File: config.mk
export PLATFORM = ihp-sg13g2
export DESIGN_NAME = scan_period_tracker
export DESIGN_NICKNAME = d
export VERILOG_FILES = /design/src/rtl/spt_pkg.sv /design/src/rtl/spt_channel.sv /design/src/rtl/scan_period_tracker.sv
export SDC_FILE = /design/constraint.sdc
export NUM_CORES = 1
export LEC_CHECK = 0
export BUFFER_PORTS_ARGS = -buffer_cell sg13g2_buf_2
export CAP_MARGIN = 20
export CORE_MARGIN = 25
export CORE_UTILIZATION = 37
export DETAILED_ROUTE_END_ITERATION = 10
export HOLD_SLACK_MARGIN = 0.03
export PLACE_DENSITY = 0.5
export SLEW_MARGIN = 20
export SYNTH_ARGS = -nofsm -noshare
export SYNTH_HDL_FRONTEND = slang
export SYNTH_SLANG_ARGS = --single-unit
File: constraint.sdc
create_clock -name clk -period 8.3 [get_ports clk]
set_clock_uncertainty 0.15 [all_clocks]
set_input_delay 2.075 -clock clk [delete_from_list [all_inputs] [get_ports clk]]
set_output_delay 2.075 -clock clk [all_outputs]
set_load 0.01 [all_outputs]
File: src/rtl/spt_pkg.sv
// Shared types and default constants for the scan period tracker.
package spt_pkg;

    // Per-channel tracking state
    typedef enum logic [1:0] {
        CH_EMPTY   = 2'd0,
        CH_ACQUIRE = 2'd1,
        CH_TRACK   = 2'd2,
        CH_LOCK    = 2'd3
    } ch_state_e;

    localparam int SPT_CNT_W       = 32;
    localparam int SPT_NUM_DIR     = 2;
    localparam int SPT_THRESHOLD   = 5000;
    localparam int SPT_ALPHA_SHIFT = 4;
    localparam int SPT_LOCK_COUNT  = 8;
    localparam int SPT_TIMEOUT     = 2**24;

    // Width of the direction select; a single channel still gets one bit.
    function automatic int spt_dir_w(input int num_dir);
        return (num_dir > 1) ? $clog2(num_dir) : 1;
    endfunction

endpackage

File: src/rtl/spt_channel.sv
// One tracked scan direction: holds the smoothed period estimate, the
// acquisition state and the consecutive in-window counter used for lock.
//
// state      | meaning
// -----------+-----------------------------------------------------------
// CH_EMPTY   | no measurement since reset/timeout, estimate not valid
// CH_ACQUIRE | estimate was just (re)loaded from a raw measurement
// CH_TRACK   | in-window measurements are being smoothed in
// CH_LOCK    | LOCK_COUNT consecutive in-window measurements seen
module spt_channel
    import spt_pkg::*;
#(
    parameter int CNT_W       = SPT_CNT_W,
    parameter int THRESHOLD   = SPT_THRESHOLD,
    parameter int ALPHA_SHIFT = SPT_ALPHA_SHIFT,
    parameter int LOCK_COUNT  = SPT_LOCK_COUNT
) (
    input  logic             clk,
    input  logic             reset_n,
    input  logic             i_upd,
    input  logic [CNT_W-1:0] i_meas,
    input  logic             i_clear,
    output logic [CNT_W-1:0] o_est,
    output logic             o_valid,
    output logic             o_locked
);

    localparam int LC_W = $clog2(LOCK_COUNT + 1);
    localparam logic [CNT_W:0] THRESH_C = (CNT_W+1)'(THRESHOLD);
    localparam logic [LC_W-1:0] LOCK_C  = LC_W'(LOCK_COUNT);

    ch_state_e          r_state, w_state_nxt;
    logic [CNT_W-1:0]   r_est, w_est_nxt;
    logic [LC_W-1:0]    r_lock_cnt, w_lock_cnt_nxt;

    logic signed [CNT_W:0] w_diff;
    logic signed [CNT_W:0] w_step_raw;
    logic signed [CNT_W:0] w_step;
    logic [CNT_W:0]        w_abs;
    logic                  w_in_window;

    // Signed distance from estimate, with a one-LSB floor so small errors still pull
    always_comb begin
        w_diff     = $signed({1'b0, i_meas}) - $signed({1'b0, r_est});
        w_abs      = w_diff[CNT_W] ? $unsigned(-w_diff) : $unsigned(w_diff);
        w_step_raw = w_diff >>> ALPHA_SHIFT;
        w_step     = w_step_raw;
        if ((w_step_raw == '0) && (w_diff != '0)) begin
            w_step = w_diff[CNT_W] ? '1 : (CNT_W+1)'(1);
        end
        w_in_window = (w_abs <= THRESH_C);
    end

    // Next-state, estimate and lock counter
    always_comb begin
        w_state_nxt    = r_state;
        w_est_nxt      = r_est;
        w_lock_cnt_nxt = r_lock_cnt;
        if (i_clear) begin
            // estimate is deliberately kept so the last value stays observable
            w_state_nxt    = CH_EMPTY;
            w_lock_cnt_nxt = '0;
        end else if (i_upd) begin
            if ((r_state == CH_EMPTY) || !w_in_window) begin
                w_state_nxt    = CH_ACQUIRE;
                w_est_nxt      = i_meas;
                w_lock_cnt_nxt = '0;
            end else begin
                w_est_nxt = r_est + w_step[CNT_W-1:0];
                if (r_lock_cnt != LOCK_C) begin
                    w_lock_cnt_nxt = r_lock_cnt + 1'b1;
                end
                w_state_nxt = (w_lock_cnt_nxt == LOCK_C) ? CH_LOCK : CH_TRACK;
            end
        end
    end

    // State register
    always_ff @(posedge clk) begin
        if (!reset_n) begin
            r_state    <= CH_EMPTY;
            r_est      <= '0;
            r_lock_cnt <= '0;
        end else begin
            r_state    <= w_state_nxt;
            r_est      <= w_est_nxt;
            r_lock_cnt <= w_lock_cnt_nxt;
        end
    end

    assign o_est    = r_est;
    assign o_valid  = (r_state != CH_EMPTY);
    assign o_locked = (r_state == CH_LOCK);

endmodule

File: src/rtl/scan_period_tracker.sv
// Measures the interval between scanner sync edges and steers each
// measurement to the per-direction tracker selected by dir_in.
module scan_period_tracker
    import spt_pkg::*;
#(
    parameter int CNT_W       = SPT_CNT_W,
    parameter int NUM_DIR     = SPT_NUM_DIR,
    parameter int THRESHOLD   = SPT_THRESHOLD,
    parameter int ALPHA_SHIFT = SPT_ALPHA_SHIFT,
    parameter int LOCK_COUNT  = SPT_LOCK_COUNT,
    parameter int TIMEOUT     = SPT_TIMEOUT,
    localparam int DIR_W      = spt_dir_w(NUM_DIR)
) (
    input  logic                     clk,
    input  logic                     reset_n,
    input  logic                     sync_in,
    input  logic [DIR_W-1:0]         dir_in,
    output logic [NUM_DIR*CNT_W-1:0] est_out,
    output logic [NUM_DIR-1:0]       est_valid,
    output logic [NUM_DIR-1:0]       locked,
    output logic                     meas_strobe,
    output logic [CNT_W-1:0]         meas_out,
    output logic                     timeout_flag,
    output logic                     dir_err
);

    localparam logic [CNT_W:0] TIMEOUT_C = (CNT_W+1)'(TIMEOUT);
    localparam logic [DIR_W:0] NUM_DIR_C = (DIR_W+1)'(NUM_DIR);

    logic             r_sync_d;
    logic [CNT_W-1:0] r_cnt;
    logic             r_armed;
    logic             r_meas_strobe;
    logic [CNT_W-1:0] r_meas_out;
    logic             r_timeout;
    logic             r_dir_err;

    logic               w_edge;
    logic               w_dir_ok;
    logic               w_accept;
    logic               w_timeout_hit;
    logic               w_cnt_max;
    logic [NUM_DIR-1:0] w_upd;

    assign w_edge        = sync_in & ~r_sync_d;
    assign w_dir_ok      = ({1'b0, dir_in} < NUM_DIR_C);
    assign w_accept      = w_edge & r_armed & w_dir_ok;
    // an edge on the terminal cycle is a valid measurement, so it pre-empts the timeout
    assign w_timeout_hit = r_armed & ~w_edge & ({1'b0, r_cnt} >= TIMEOUT_C);
    assign w_cnt_max     = &r_cnt;

    // Edge detect, interval counter, arming and status pulses
    always_ff @(posedge clk) begin
        if (!reset_n) begin
            r_sync_d      <= 1'b0;
            r_cnt         <= '0;
            r_armed       <= 1'b0;
            r_meas_strobe <= 1'b0;
            r_meas_out    <= '0;
            r_timeout     <= 1'b0;
            r_dir_err     <= 1'b0;
        end else begin
            r_sync_d      <= sync_in;
            r_meas_strobe <= w_accept;
            r_dir_err     <= w_edge & ~w_dir_ok;
            if (w_accept) begin
                r_meas_out <= r_cnt;
            end
            if (w_edge) begin
                r_cnt     <= CNT_W'(1);
                r_armed   <= 1'b1;
                r_timeout <= 1'b0;
            end else if (w_timeout_hit) begin
                r_cnt     <= '0;
                r_armed   <= 1'b0;
                r_timeout <= 1'b1;
            end else if (r_armed && !w_cnt_max) begin
                r_cnt <= r_cnt + 1'b1;
            end
        end
    end

    for (genvar g = 0; g < NUM_DIR; g++) begin : g_ch
        assign w_upd[g] = w_accept && (dir_in == DIR_W'(g));

        spt_channel #(
            .CNT_W       (CNT_W),
            .THRESHOLD   (THRESHOLD),
            .ALPHA_SHIFT (ALPHA_SHIFT),
            .LOCK_COUNT  (LOCK_COUNT)
        ) u_ch (
            .clk      (clk),
            .reset_n  (reset_n),
            .i_upd    (w_upd[g]),
            .i_meas   (r_cnt),
            .i_clear  (w_timeout_hit),
            .o_est    (est_out[g*CNT_W +: CNT_W]),
            .o_valid  (est_valid[g]),
            .o_locked (locked[g])
        );
    end

    assign meas_strobe  = r_meas_strobe;
    assign meas_out     = r_meas_out;
    assign timeout_flag = r_timeout;
    assign dir_err      = r_dir_err;

endmodule

Yosys cells after proc, flatten, opt, wreduce, memory -nomap -nowiden
Index checks and enable logic that the tools add are counted.
{"block": "classes", "eq_ne": 6, "bitwise": 9, "reduce_logical": 26, "n_mux": 27, "add_sub_neg": 9, "order_cmp": 3}
{"op": "$mux 32", "n": 6}
{"op": "$le 33x13->1 const B", "n": 2}
{"op": "$logic_not 33->1", "n": 2}
{"op": "$mux 33", "n": 2}
{"op": "$neg 33->33", "n": 2}
{"op": "$reduce_bool 33->1", "n": 2}
{"op": "$sub 32x32->33", "n": 2}
{"op": "$add 32x32->32", "n": 2}
{"op": "$mux 4", "n": 10}
{"op": "$add 32x1->32 const B", "n": 1}
{"op": "$ge 32x25->1 const B", "n": 1}
{"op": "$reduce_and 32->1", "n": 1}
{"op": "$add 4x1->4 const B", "n": 2}
{"op": "$eq 4x4->1 const B", "n": 2}
{"op": "$ne 4x4->1 const B", "n": 2}
{"op": "$mux 1", "n": 7}
{"op": "$reduce_bool 2->1", "n": 3}
{"op": "$logic_and 1x1->1", "n": 5}
{"op": "$not 1->1", "n": 5}
{"op": "$and 1x1->1", "n": 4}
{"op": "$eq 2x2->1 const B", "n": 2}
{"op": "$logic_not 2->1", "n": 2}
{"op": "$mux 2", "n": 2}
{"op": "$reduce_and 2->1", "n": 2}
{"op": "other kinds (5)", "n": 9}
{"block": "totals", "reg_bits": 144, "out_inout_bits": 103, "word_cells": 93}

Depth between registers and ports, before layout
Gate-level depths: netlist of run 1.
{"block": "logic_depth", "depth_word": 12, "ltp_mapped": 31}

Hierarchy
Synthesis of run 1 repeated with hierarchy kept, for this count alone.
{"block": "hier_totals", "hier_cells": 2787, "hier_area_um2": 32832.9}
{"mod": "spt_channel", "instances": 2, "seq_area_each_um2": 1861.6, "area_each_um2": 13537.9, "cells_each": 1228}
{"mod": "scan_period_tracker", "instances": 1, "seq_area_each_um2": 3331.2, "area_each_um2": 5757.1, "cells_each": 331}

Least setup slack after synthesis of run 1
No wires, ideal clock.
{"block": "synth_path", "path_type": "reg2reg", "startpoint": "register g_ch[1].u_ch.r_est[3]", "endpoint": "register g_ch[1].u_ch.r_est[29]", "setup_ns": 0.125, "stages_incl_launch_ff": 30, "path_slack_ns": 4.435, "arrival_time_ns": 3.590, "required_time_ns": 8.025, "n_path_buf": 8, "path_cell_list": "dfrbpq_1 -> buf_16 -> nor2b_2 -> nor4_2 -> a221oi_1 -> buf_4 -> a221oi_1 -> buf_8 -> a22oi_1 -> o21ai_1 -> buf_4 -> mux2_1 -> buf_2 -> or2_1 -> or3_1 -> or4_1 -> buf_4 -> o21ai_1 -> a221oi_1 -> o21ai_1 -> buf_4 -> a21o_2 -> a221oi_1 -> or3_1 -> buf_4 -> a221oi_1 -> nor2_2 -> mux2_1 -> mux2_1 -> a21oi_2"}
{"block": "synth_via", "elab_chain_cells": 7, "word_cells_on_any_way": 13, "classes_between": "add/sub: 3; order compare: 1; mux: 4; reduce/logical: 5"}
{"item": "from (decl)", "line": "spt_channel.sv:33", "rtl": "logic [CNT_W-1:0] r_est, w_est_nxt;"}
{"item": "from (signal assigned)", "line": "spt_channel.sv:86", "rtl": "r_est <= w_est_nxt;"}
{"item": "$sub 32x32->33", "line": "spt_channel.sv:44", "rtl": "w_diff = $signed({1'b0, i_meas}) - $signed({1'b0, r_est});"}
{"item": "$neg 33->33", "line": "spt_channel.sv:45", "rtl": "w_abs = w_diff[CNT_W] ? $unsigned(-w_diff) : $unsigned(w_diff);"}
{"item": "$mux 33", "line": "spt_channel.sv:45"}
{"item": "$le 33x13->1", "line": "spt_channel.sv:51", "rtl": "w_in_window = (w_abs <= THRESH_C);"}
{"item": "$logic_not 1->1", "line": "spt_channel.sv:64", "rtl": "if ((r_state == CH_EMPTY) || !w_in_window) begin"}
{"item": "$logic_or 1x1->1", "line": "spt_channel.sv:64"}
{"item": "$mux 32 (*)", "line": "spt_channel.sv:64"}
Every way passes the cells marked *; elsewhere a longest branch is shown, timed or not.
A chain may end at the register's enable or synchronous reset.

Worst setup path in the final report of run 1
{"block": "layout_path", "startpoint": "register r_cnt[2]", "endpoint": "register g_ch[1].u_ch.r_est[18]"}
{"block": "layout_via", "elab_chain_cells": 7, "word_cells_on_any_way": 17, "classes_between": "add/sub: 3; order compare: 2; mux: 4; bitwise: 2; reduce/logical: 6"}
{"item": "from (decl)", "line": "scan_period_tracker.sv:31", "rtl": "logic [CNT_W-1:0] r_cnt;"}
{"item": "from (signal assigned)", "line": "scan_period_tracker.sv:78", "rtl": "r_cnt <= r_cnt + 1'b1;"}
{"item": "$sub 32x32->33", "line": "spt_channel.sv:44"}
{"item": "$neg 33->33", "line": "spt_channel.sv:45"}
{"item": "$mux 33", "line": "spt_channel.sv:45"}
{"item": "$le 33x13->1", "line": "spt_channel.sv:51"}
{"item": "$logic_not 1->1", "line": "spt_channel.sv:64"}
{"item": "$logic_or 1x1->1", "line": "spt_channel.sv:64"}
{"item": "$mux 32", "line": "spt_channel.sv:64"}
Several ways; a longest one is shown, not always the timed one.

==> results.toml, run 1 <==
[clocking]
cts_tree = "done"
hold_buffers = 0
worst_skew_pair.late_latency_ps = 320
post-cts-setup-buffer-count = 0
cts_max_path_buffers = 3
htree_num_levels = 5
cts.clk_slew.worst_paths_ps = 20
cts_repair_resize_count = 0
clockRootBuffer = "sg13g2_buf_16"
cts_sinks = 144
tritoncts.num_buffers = 49

[min_path]
hold_path_depth = 2
min_path_type = "flip-flop to flip-flop"
hold_path_startpoint = "timeout_flag"
worstHoldEndpoint = "timeout_flag"

[power_and_ir_drop]
design_power_total_w = 0.00250
ir_worst_vdd_mv = 3.90
power_per_cell_area_nw_per_um2 = 70.8
leakage_power_figure_nw = 3400

[setup_path]
slowest_delay_ps = 540
worst-path-max-fanout = 8
cp-end-kind = "flip-flop"
path_buf_inv = 1
worst_setup_path_startpoint = "r_cnt[2]"
r2r-start = "r_cnt[2]"
worstPathCellList = "buf_1 > nor2b_2 > nor4_2 > a221oi_1 > a221oi_1 > a221oi_1 > nor3_2 > o21ai_1 > xor2_1 > nor3_1 > nand3_1 > o21ai_1 > nand3_1 > a21oi_2 > a22oi_1 > o21ai_1 > nand4_1 > nand4_1 > xnor2_1 > nor3_1 > a21o_1 > a221oi_1"
top_delay_family_on_crit_path = "compound AO/OA/AOI/OAI gates"
cp-start-kind = "flip-flop"
critPathMostFrequentCell = "sg13g2_a221oi_1"
setup.worst_path.class = "flip-flop to flip-flop"
rr_worst_depth = 22
timing.critical_path.arrival_ps = 5320
r2r_setup_slack_ps = 3010
worstPathRequired_ps = 8320
critical-path-slowest-cell = "sg13g2_a221oi_1"
reg2reg_to = "g_ch[1].u_ch.o_est[18]"

[cells_and_area]
post_route_cells_drive_above_1_share_pct = 6.43
insertedDiodeCount = 0
areaGrowthSynthToFinish_pct = 6.90
nets = 2975
layout.core_utilization_pct = 40.1

[timing]
tightest_slew_ps = 639
timing.max_slew.rel_slack_pct = 74.5
setup_viol_count_final = 0
grt_setup_unrepaired = "no"
fin_setup_tns_ps = 0
min_period_ps = 5290
finalHoldViolations = 0
min_period_over_period_pct = 63.8
fmax_mhz = 189
max_slew_violation_count = 0
fanout_violations = 1

[die]
core_rows = 78
initial_utilization_pct = 37.5
floorplan.core_area_um2 = 87900
dieArea_um2 = 121000
fp.dieH_um = 349
design.portCount = 107
dieWidth_um = 349
num_tap_cells = 0

[synth]
postSynthAreaPerCell_um2 = 11.6
syn_area_um2 = 33000
post_synthesis_register_bit_count = 144
seq_area_frac_synth_pct = 21.4
yosysMostFrequentCell = "sg13g2_nand2_1"
yosysTopAreaCell = "sg13g2_dfrbpq_1"
synth_cell_type_count = 41
synth_flop_cell = "sg13g2_dfrbpq_1"
post_synth_main_area_contributors = "sg13g2_dfrbpq_1 21%, sg13g2_nand2_1 6.6%, sg13g2_o21ai_1 6.6%"
yosys_warning_total = 1
netlist_instances = 2839
synth_top_area_share_pct = 21.4
synth_common_cells = "299 x sg13g2_nand2_1, 264 x sg13g2_nor2_1, 239 x sg13g2_o21ai_1, 218 x sg13g2_a21oi_1, 205 x sg13g2_buf_1"

[routing]
detail_route.drc_violations = 0
dr.pass1.iters = 5
drt.antenna.violating_nets = 0
detail_route.vias_per_cell = 6.65
drt_iter0_drc = 1582
route.layer.metal2.wl_mm = 46.9
vias = 19800
wire_per_inst_um = 30.8
dr_wl_metal4_mm = 4.14
detailed_route_wl_mm = 92.1
detailroute.wirelength.metal3_mm = 40.9

[grt]
grt_start_max_net_pins = 17
antenna_violations_before_repair = 0
grt_first_pass_wirelength_mm = 138
grt_usage_pct = 9.75
via_count_of_the_first_global_routing_pass = 19100
overflow = 0

[run_status]
outcome = "complete, but fails checks"
failed_checks = "max-fanout violations"

[placement]
gp_routability_congestion = 0.544
io_buffers = 105
detailed_placement_wirelength_estimate_mm = 76.1

[job]
max_cap_violations = 0
-- area by class of cell --
cell class / instances / area [µm²]
Clock buffer: 49 / 2220
Clock inverter: 16 / 87.1
Fill cell: 5875 / 52600
Inverter: 118 / 648
Multi-Input combinational cell: 2208 / 21800
Sequential cell: 144 / 7050
Tie cell: 145 / 1050
Timing Repair Buffer: 305 / 2400
-- registers in the layout, summed over array words and instances, names as in the netlist --
register / flops
timeout_flag: 1
r_cnt: 32
r_sync_d: 1
r_armed: 1
g_ch.u_ch.o_est: 64
meas_out: 32
g_ch.u_ch.r_state: 4
meas_strobe: 1
g_ch.u_ch.r_lock_cnt: 8
-- routing by layer --
metal	up-vias	track usage [%]	share of wire [%]
Metal5	-	0	0.076
Metal3	688	15.7	44
Metal2	9240	24.0	51
Metal4	9	0.142	4.5
Metal1	9908	-	-
-- tightest hold or removal path: cells and delay by family, from the launching register on --
family	cells	cell delay, ps
simple gates	1	40
compound gates	1	50
flops	1	170
-- layout by cell type, fill, tap and decap left out, types with 4 or more instances in the layout --
| cell | count |
|---|---|
| sg13g2_nand2_1 | 299 |
| sg13g2_nor2_1 | 264 |
| sg13g2_o21ai_1 | 239 |
| sg13g2_a21oi_1 | 218 |
| sg13g2_buf_1 | 200 |
| sg13g2_dfrbpq_1 | 144 |
| sg13g2_tiehi | 144 |
| sg13g2_inv_1 | 131 |
| sg13g2_nand3_1 | 123 |
| sg13g2_xnor2_1 | 117 |
| sg13g2_nor3_1 | 116 |
| sg13g2_nand2b_1 | 112 |
| sg13g2_buf_2 | 105 |
| sg13g2_nor2b_1 | 92 |
| sg13g2_a221oi_1 | 80 |
| sg13g2_a21o_1 | 73 |
| sg13g2_a22oi_1 | 70 |
| sg13g2_and2_1 | 62 |
| sg13g2_nand4_1 | 54 |
| sg13g2_buf_16 | 49 |
| sg13g2_xor2_1 | 47 |
| sg13g2_or2_1 | 43 |
| sg13g2_nor4_1 | 37 |
| sg13g2_or3_1 | 28 |
| sg13g2_mux2_1 | 27 |
| sg13g2_or4_1 | 19 |
| sg13g2_and3_1 | 19 |
| sg13g2_and4_1 | 18 |
| sg13g2_nand3b_1 | 16 |
| sg13g2_a21oi_2 | 10 |
| sg13g2_nor4_2 | 7 |
| sg13g2_nor2b_2 | 6 |
| sg13g2_nor2_2 | 4 |
-- per-stage QoR --
step	worst slack (ps)	cell area [µm²]	cells	hold slack (ps)
6_report	3010	35300	2985	141
5_1_grt	2450	35300	2985	159
4_1_cts	2990	35300	2985	147
3_5_place_dp	3030	32900	2920	141
3_3_place_gp	3190	32900	2920	131
2_1_floorplan	4440	34000	2982	137
-- worst max path at each step --
stage                                         to  depth (start not counted)
after floorplan           g_ch[1].u_ch.o_est[29]                         29
after global placement    g_ch[1].u_ch.o_est[18]                         22
after detailed placement  g_ch[1].u_ch.o_est[18]                         22
after CTS                 g_ch[1].u_ch.o_est[18]                         22
after global routing      g_ch[1].u_ch.o_est[29]                         22
final                     g_ch[1].u_ch.o_est[18]                         22
-- power breakdown --
group,switching [W],internal [W],total [W]
sequential,0.00000574,0.000949,0.000955
clock,0.000334,0.000860,0.00120
combinational,0.000226,0.000116,0.000343
total,0.000566,0.00193,0.00250
-- cell families (layout without fill, tap and decap cells) --
kind of cell           count (synthesis)  in the layout  synth area share, %
XOR/XNOR                             164            164                 7.22
AO/OA/AOI/OAI                        691            691                 21.7
flip-flops                           144            144                 21.4
AND/OR/NAND/NOR                     1326           1326                 35.7
other                                  2            145               0.0440
buffers and inverters                485            488                 12.5
multiplexers                          27             27                 1.49
(Power assumes the default switching activity.)
==> run 2, diff against run 1 <==
- ABC_AREA: default -> 1
- PLACE_DENSITY: 0.5 -> 0.51
- clock period: 8.3 -> 5.3 ns (I/O delays scaled with it)
==> results.toml, run 2 <==
[setup_path]
timing.critical_path.arrival_ps = 5100
slowest_delay_ps = 230
critical-path-slowest-cell = "sg13g2_dfrbpq_2"
path_buf_inv = 0
setup.worst_path.class = "flip-flop to flip-flop"
critPathMostFrequentCell = "sg13g2_nand2_2"
cp-start-kind = "flip-flop"
worstPathRequired_ps = 5410
top_delay_family_on_crit_path = "simple AND/OR/NAND/NOR gates"
cp-end-kind = "flip-flop"
worst-path-max-fanout = 3

[routing]
detail_route.vias_per_cell = 5.57
detailed_route_wl_mm = 67.5
wire_per_inst_um = 25.2
dr.pass1.iters = 5
detail_route.drc_violations = 0
vias = 14900
drt.antenna.violating_nets = 0
drt_iter0_drc = 879

[cells_and_area]
post_route_cells_drive_above_1_share_pct = 16.6
layout.filler_cells = 5060
insertedDiodeCount = 0
nets = 2668
mostFrequentLayoutCells = "320 x sg13g2_nor2_1, 292 x sg13g2_nand2_1, 253 x sg13g2_inv_1, 253 x sg13g2_a21oi_1, 203 x sg13g2_buf_1"
max_reg_flops = 64
areaGrowthSynthToFinish_pct = 8.28
layout.cells.most_common = "sg13g2_nor2_1"
final_cell_area_um2 = 30000

[synth]
post_synthesis_register_bit_count = 144
yosysMostFrequentCell = "sg13g2_nor2_1"
synth_flop_cell = "sg13g2_dfrbpq_1"
synth_cell_type_count = 41
syn_area_um2 = 27700
synth_common_cells = "323 x sg13g2_nor2_1, 315 x sg13g2_nand2_1, 256 x sg13g2_a21oi_1, 238 x sg13g2_inv_1"
netlist_instances = 2310
yosysTopAreaCell = "sg13g2_dfrbpq_1"
synth_top_area_share_pct = 25.4
post_synth_main_area_contributors = "sg13g2_dfrbpq_1 25%, sg13g2_nor2_1 8.4%, sg13g2_a21oi_1 8.4%"
seq_area_frac_synth_pct = 25.4
yosys_warning_total = 1
postSynthAreaPerCell_um2 = 12.0

[clocking]
cts_tree = "done"
tritoncts.num_buffers = 49
cts_sinks = 144
htree_num_levels = 5
clockRootBuffer = "sg13g2_buf_8"
cts.clk_slew.worst_paths_ps = 30
hold_buffers = 0
cts_max_path_buffers = 3
worst_skew_pair.late_latency_ps = 390

[timing]
setup_viol_count_final = 0
max_slew_violation_count = 0
fmax_mhz = 201
min_period_ps = 4990
min_period_over_period_pct = 94.1
fanout_violations = 1
timing.max_slew.rel_slack_pct = 84.5
grt_setup_unrepaired = "yes"
finalHoldViolations = 0
tightest_slew_ps = 388

[placement]
gp_routability_congestion = 0.471
io_buffers = 105
detailed_placement_wirelength_estimate_mm = 56.1
place_area_um2 = 27600

[die]
core_rows = 72
dieWidth_um = 324
fp.dieH_um = 324
initial_utilization_pct = 37.3
num_tap_cells = 0
floorplan.core_area_um2 = 74300
design.portCount = 107
dieArea_um2 = 105000

[grt]
antenna_violations_before_repair = 0
grt_usage_pct = 8.30
grt_start_max_net_pins = 17
overflow = 0
grt_first_pass_wirelength_mm = 100
via_count_of_the_first_global_routing_pass = 14800

[power_and_ir_drop]
power_per_cell_area_nw_per_um2 = 112
design_power_total_w = 0.00337
ir_worst_vdd_mv = 2.88
leakage_power_figure_nw = 2840

[min_path]
min_path_type = "flip-flop to flip-flop"

[run_status]
outcome = "complete, but fails checks"
failed_checks = "max-fanout violations"

[job]
max_cap_violations = 0
[run 2: cell types whose count changed after synthesis, moves of 75 or more]
cell,before,now
sg13g2_a221oi_1,80,5
sg13g2_buf_1,205,54
sg13g2_buf_2,104,3
sg13g2_inv_1,115,238
sg13g2_nand2_2,2,141
sg13g2_o21ai_1,239,144
[run 2: worst paths after layout]
kind,slack (ps),cells after the start,endpoint,from
min,140,2,timeout_flag,timeout_flag
max reg2reg,310,58,g_ch[1].u_ch.o_est[27],r_cnt[0]
min reg2reg,140,2,timeout_flag,timeout_flag
max,310,58,g_ch[1].u_ch.o_est[27],r_cnt[0]
[run 2: metal layers]
layer / wire length, µm / part of all wire, % / vias to the layer above / global-route usage, %
Metal4: 1810 / 2.7 / 2 / 0.114
Metal1: - / - / 7987 / -
Metal3: 32000 / 47 / 270 / 14.8
Metal5: 17 / 0.025 / - / 0
Metal2: 33700 / 50 / 6666 / 18.6
[run 2: stage by stage]
step                      setup TNS (ps)  hold WS, ps  setup slack [ps]  utilization, %  instances
after detailed placement               0          143              6.76            37.1       2516
after floorplan                        0          137               989               -       2453
after CTS                              0          151              20.4            39.3       2582
after global placement                 0          133              77.3            37.1       2516
final                                  0          144               313            40.4       2678
after global routing               -1990          168              -179            40.4       2678
[run 2: cells by family after synthesis]
logic type / synth area share [%]
xor+xnor: 7.11
compound gates: 16.5
flops: 25.4
simple gates: 33.3
other cells: 0.0523
buf+inv: 17.6
[run 2: what timing repair did]
item	4_1_cts	5_1_grt
setup endpoints to repair	2	63
pin swaps	1	44
resized for setup	0	43
setup buffers	1	98
[run 2: where the power goes]
group / total [W] / switching [W] / internal, W
registers: 0.00151 / 0.00000999 / 0.00150
logic: 0.000528 / 0.000337 / 0.000192
clock network: 0.00134 / 0.000428 / 0.000905
total: 0.00337 / 0.000774 / 0.00259
[run 2: worst reg2reg max path: cells and delay by family, from the launching register on]
family / cells / stage delay, ps
AOI/OAI and AO/OA: 4 / 420
and+or+nand+nor: 53 / 3980
xor gates and xnor gates: 1 / 90
DFF: 1 / 230
[run 2: cell type report]
| class | count | area [µm²] | area share, % |
|---|---|---|---|
| flip-flops and latches | 144 | 7070 | 23.5 |
| clock buffers | 49 | 1500 | 5.01 |
| multi-input cells | 1708 | 15900 | 53.0 |
| clock inverters | 16 | 87.1 | 0.290 |
| inverters | 299 | 1870 | 6.21 |
| repair buffers | 317 | 2560 | 8.53 |
| tie cells | 145 | 1050 | 3.50 |
==> run 3, diff against run 2 <==
- CORE_UTILIZATION: 37 -> 55
- PLACE_DENSITY: 0.51 -> 0.72
==> results.toml, run 3 (synthesis gave the netlist of run 2 again) <==
[cells_and_area]
layout.core_utilization_pct = 59.5
layout.cells.non_filler = 2645
layout.cells.most_common = "sg13g2_nor2_1"
post_route_cells_drive_above_1_share_pct = 16.3
insertedDiodeCount = 0
nets = 2635
areaGrowthSynthToFinish_pct = 7.18
max_reg_flops = 64
mostFrequentLayoutCells = "320 x sg13g2_nor2_1, 304 x sg13g2_nand2_1, 255 x sg13g2_a21oi_1"

[routing]
wire_per_inst_um = 23.1
detail_route.drc_violations = 0
dr.pass1.iters = 5
drt.antenna.violating_nets = 0
detailed_route_wl_mm = 61.2
route.layer.metal2.wl_mm = 30.5
dr_wl_metal4_mm = 2.98
detail_route.vias_per_cell = 5.81
vias = 15400
drt_iter0_drc = 952
detailroute.wirelength.metal3_mm = 27.6

[timing]
fanout_violations = 1
timing.max_slew.rel_slack_pct = 80.1
fmax_mhz = 194
tightest_slew_ps = 498
max_slew_violation_count = 0
finalHoldViolations = 0
min_period_over_period_pct = 97.2
setup_viol_count_final = 0
fin_setup_tns_ps = 0
min_period_ps = 5150
grt_setup_unrepaired = "yes"

[placement]
detailed_placement_wirelength_estimate_mm = 49.7
numPlacedInstances = 2495
gp_routability_congestion = 0.491
io_buffers = 105

[clocking]
cts_max_path_buffers = 3
clockRootBuffer = "sg13g2_buf_8"
cts_tree = "done"
worst_skew_pair.late_latency_ps = 380
tritoncts.num_buffers = 49
cts.clk_slew.worst_paths_ps = 30
htree_num_levels = 5
cts_sinks = 144
hold_buffers = 0

[grt]
via_count_of_the_first_global_routing_pass = 14400
overflow = 0
grt_first_pass_wirelength_mm = 93.6
grt_usage_pct = 10.3
grt_start_max_net_pins = 17
antenna_violations_before_repair = 0

[die]
dieWidth_um = 275
dieArea_um2 = 75400
core_rows = 59
fp.dieH_um = 275
initial_utilization_pct = 55.5
num_tap_cells = 0
design.portCount = 107
floorplan.core_area_um2 = 50000

[power_and_ir_drop]
design_power_total_w = 0.00334
ir_worst_vdd_mv = 2.50
power_per_cell_area_nw_per_um2 = 112
leakage_power_figure_nw = 1380

[min_path]
min_path_type = "flip-flop to flip-flop"

[setup_path]
cp-start-kind = "flip-flop"
setup.worst_path.class = "flip-flop to flip-flop"
worstPathRequired_ps = 5400
critical-path-slowest-cell = "sg13g2_dfrbpq_2"
worst-path-max-fanout = 6
critPathMostFrequentCell = "sg13g2_nand2_2"
cp-end-kind = "flip-flop"
slowest_delay_ps = 230
timing.critical_path.arrival_ps = 5250

[run_status]
failed_checks = "max-fanout violations"
outcome = "complete, but fails checks"

[job]
max_cap_violations = 0
[run 3: stage by stage]
stage	hold slack [ps]	setup slack, ps	instance area [µm²]
2_1_floorplan	137	989	28800
3_3_place_gp	135	221	27400
3_5_place_dp	139	88.4	27400
4_1_cts	156	54.3	29000
5_1_grt	175	-297	29700
6_report	146	149	29700
[run 3: critical path, delay by kind of cell (launching register included)]
kind / cells / cell delay [ps]
AO/OA/AOI/OAI: 4 / 340
XOR/XNOR: 2 / 220
buffers and inverters: 3 / 280
flip-flops: 1 / 230
AND/OR/NAND/NOR: 51 / 3800
[run 3: worst paths after layout]
check | start | end | slack, ps | cells past startpoint
setup / recovery | r_cnt[1] | g_ch[0].u_ch.o_est[26] | 150 | 60
hold / removal | timeout_flag | timeout_flag | 150 | 2
setup reg to reg | r_cnt[1] | g_ch[0].u_ch.o_est[26] | 150 | 60
hold reg to reg | timeout_flag | timeout_flag | 150 | 2
[run 3: metal layers]
metal   vias to the layer above  part of all wire (%)  global-route usage [%]
Metal1                     7936                     -                       -
Metal2                     6917                    50                    24.5
Metal3                      514                    45                    17.2
Metal4                        8                   4.9                  0.0844
Metal5                        -                 0.078                       0
[run 3: final cells by class]
class | count | area [µm²]
clock buffers | 49 | 1500
clock inverters | 16 | 87.1
fillers | 2992 | 20300
inverters | 299 | 1850
multi-input cells | 1708 | 15900
flip-flops and latches | 144 | 7070
tie cells | 145 | 1050
repair buffers | 284 | 2300
[run 3: timing repair]
| action | CTS | global route |
|---|---|---|
| endpoints found under the setup margin | 0 | 69 |
| setup buffers | 0 | 85 |
| gates resized for setup | 0 | 32 |
[run 3: report_power, final]
group,internal [W],switching [W]
combinational,0.000177,0.000319
sequential,0.00150,0.0000100
clock,0.000904,0.000430
total,0.00258,0.000759
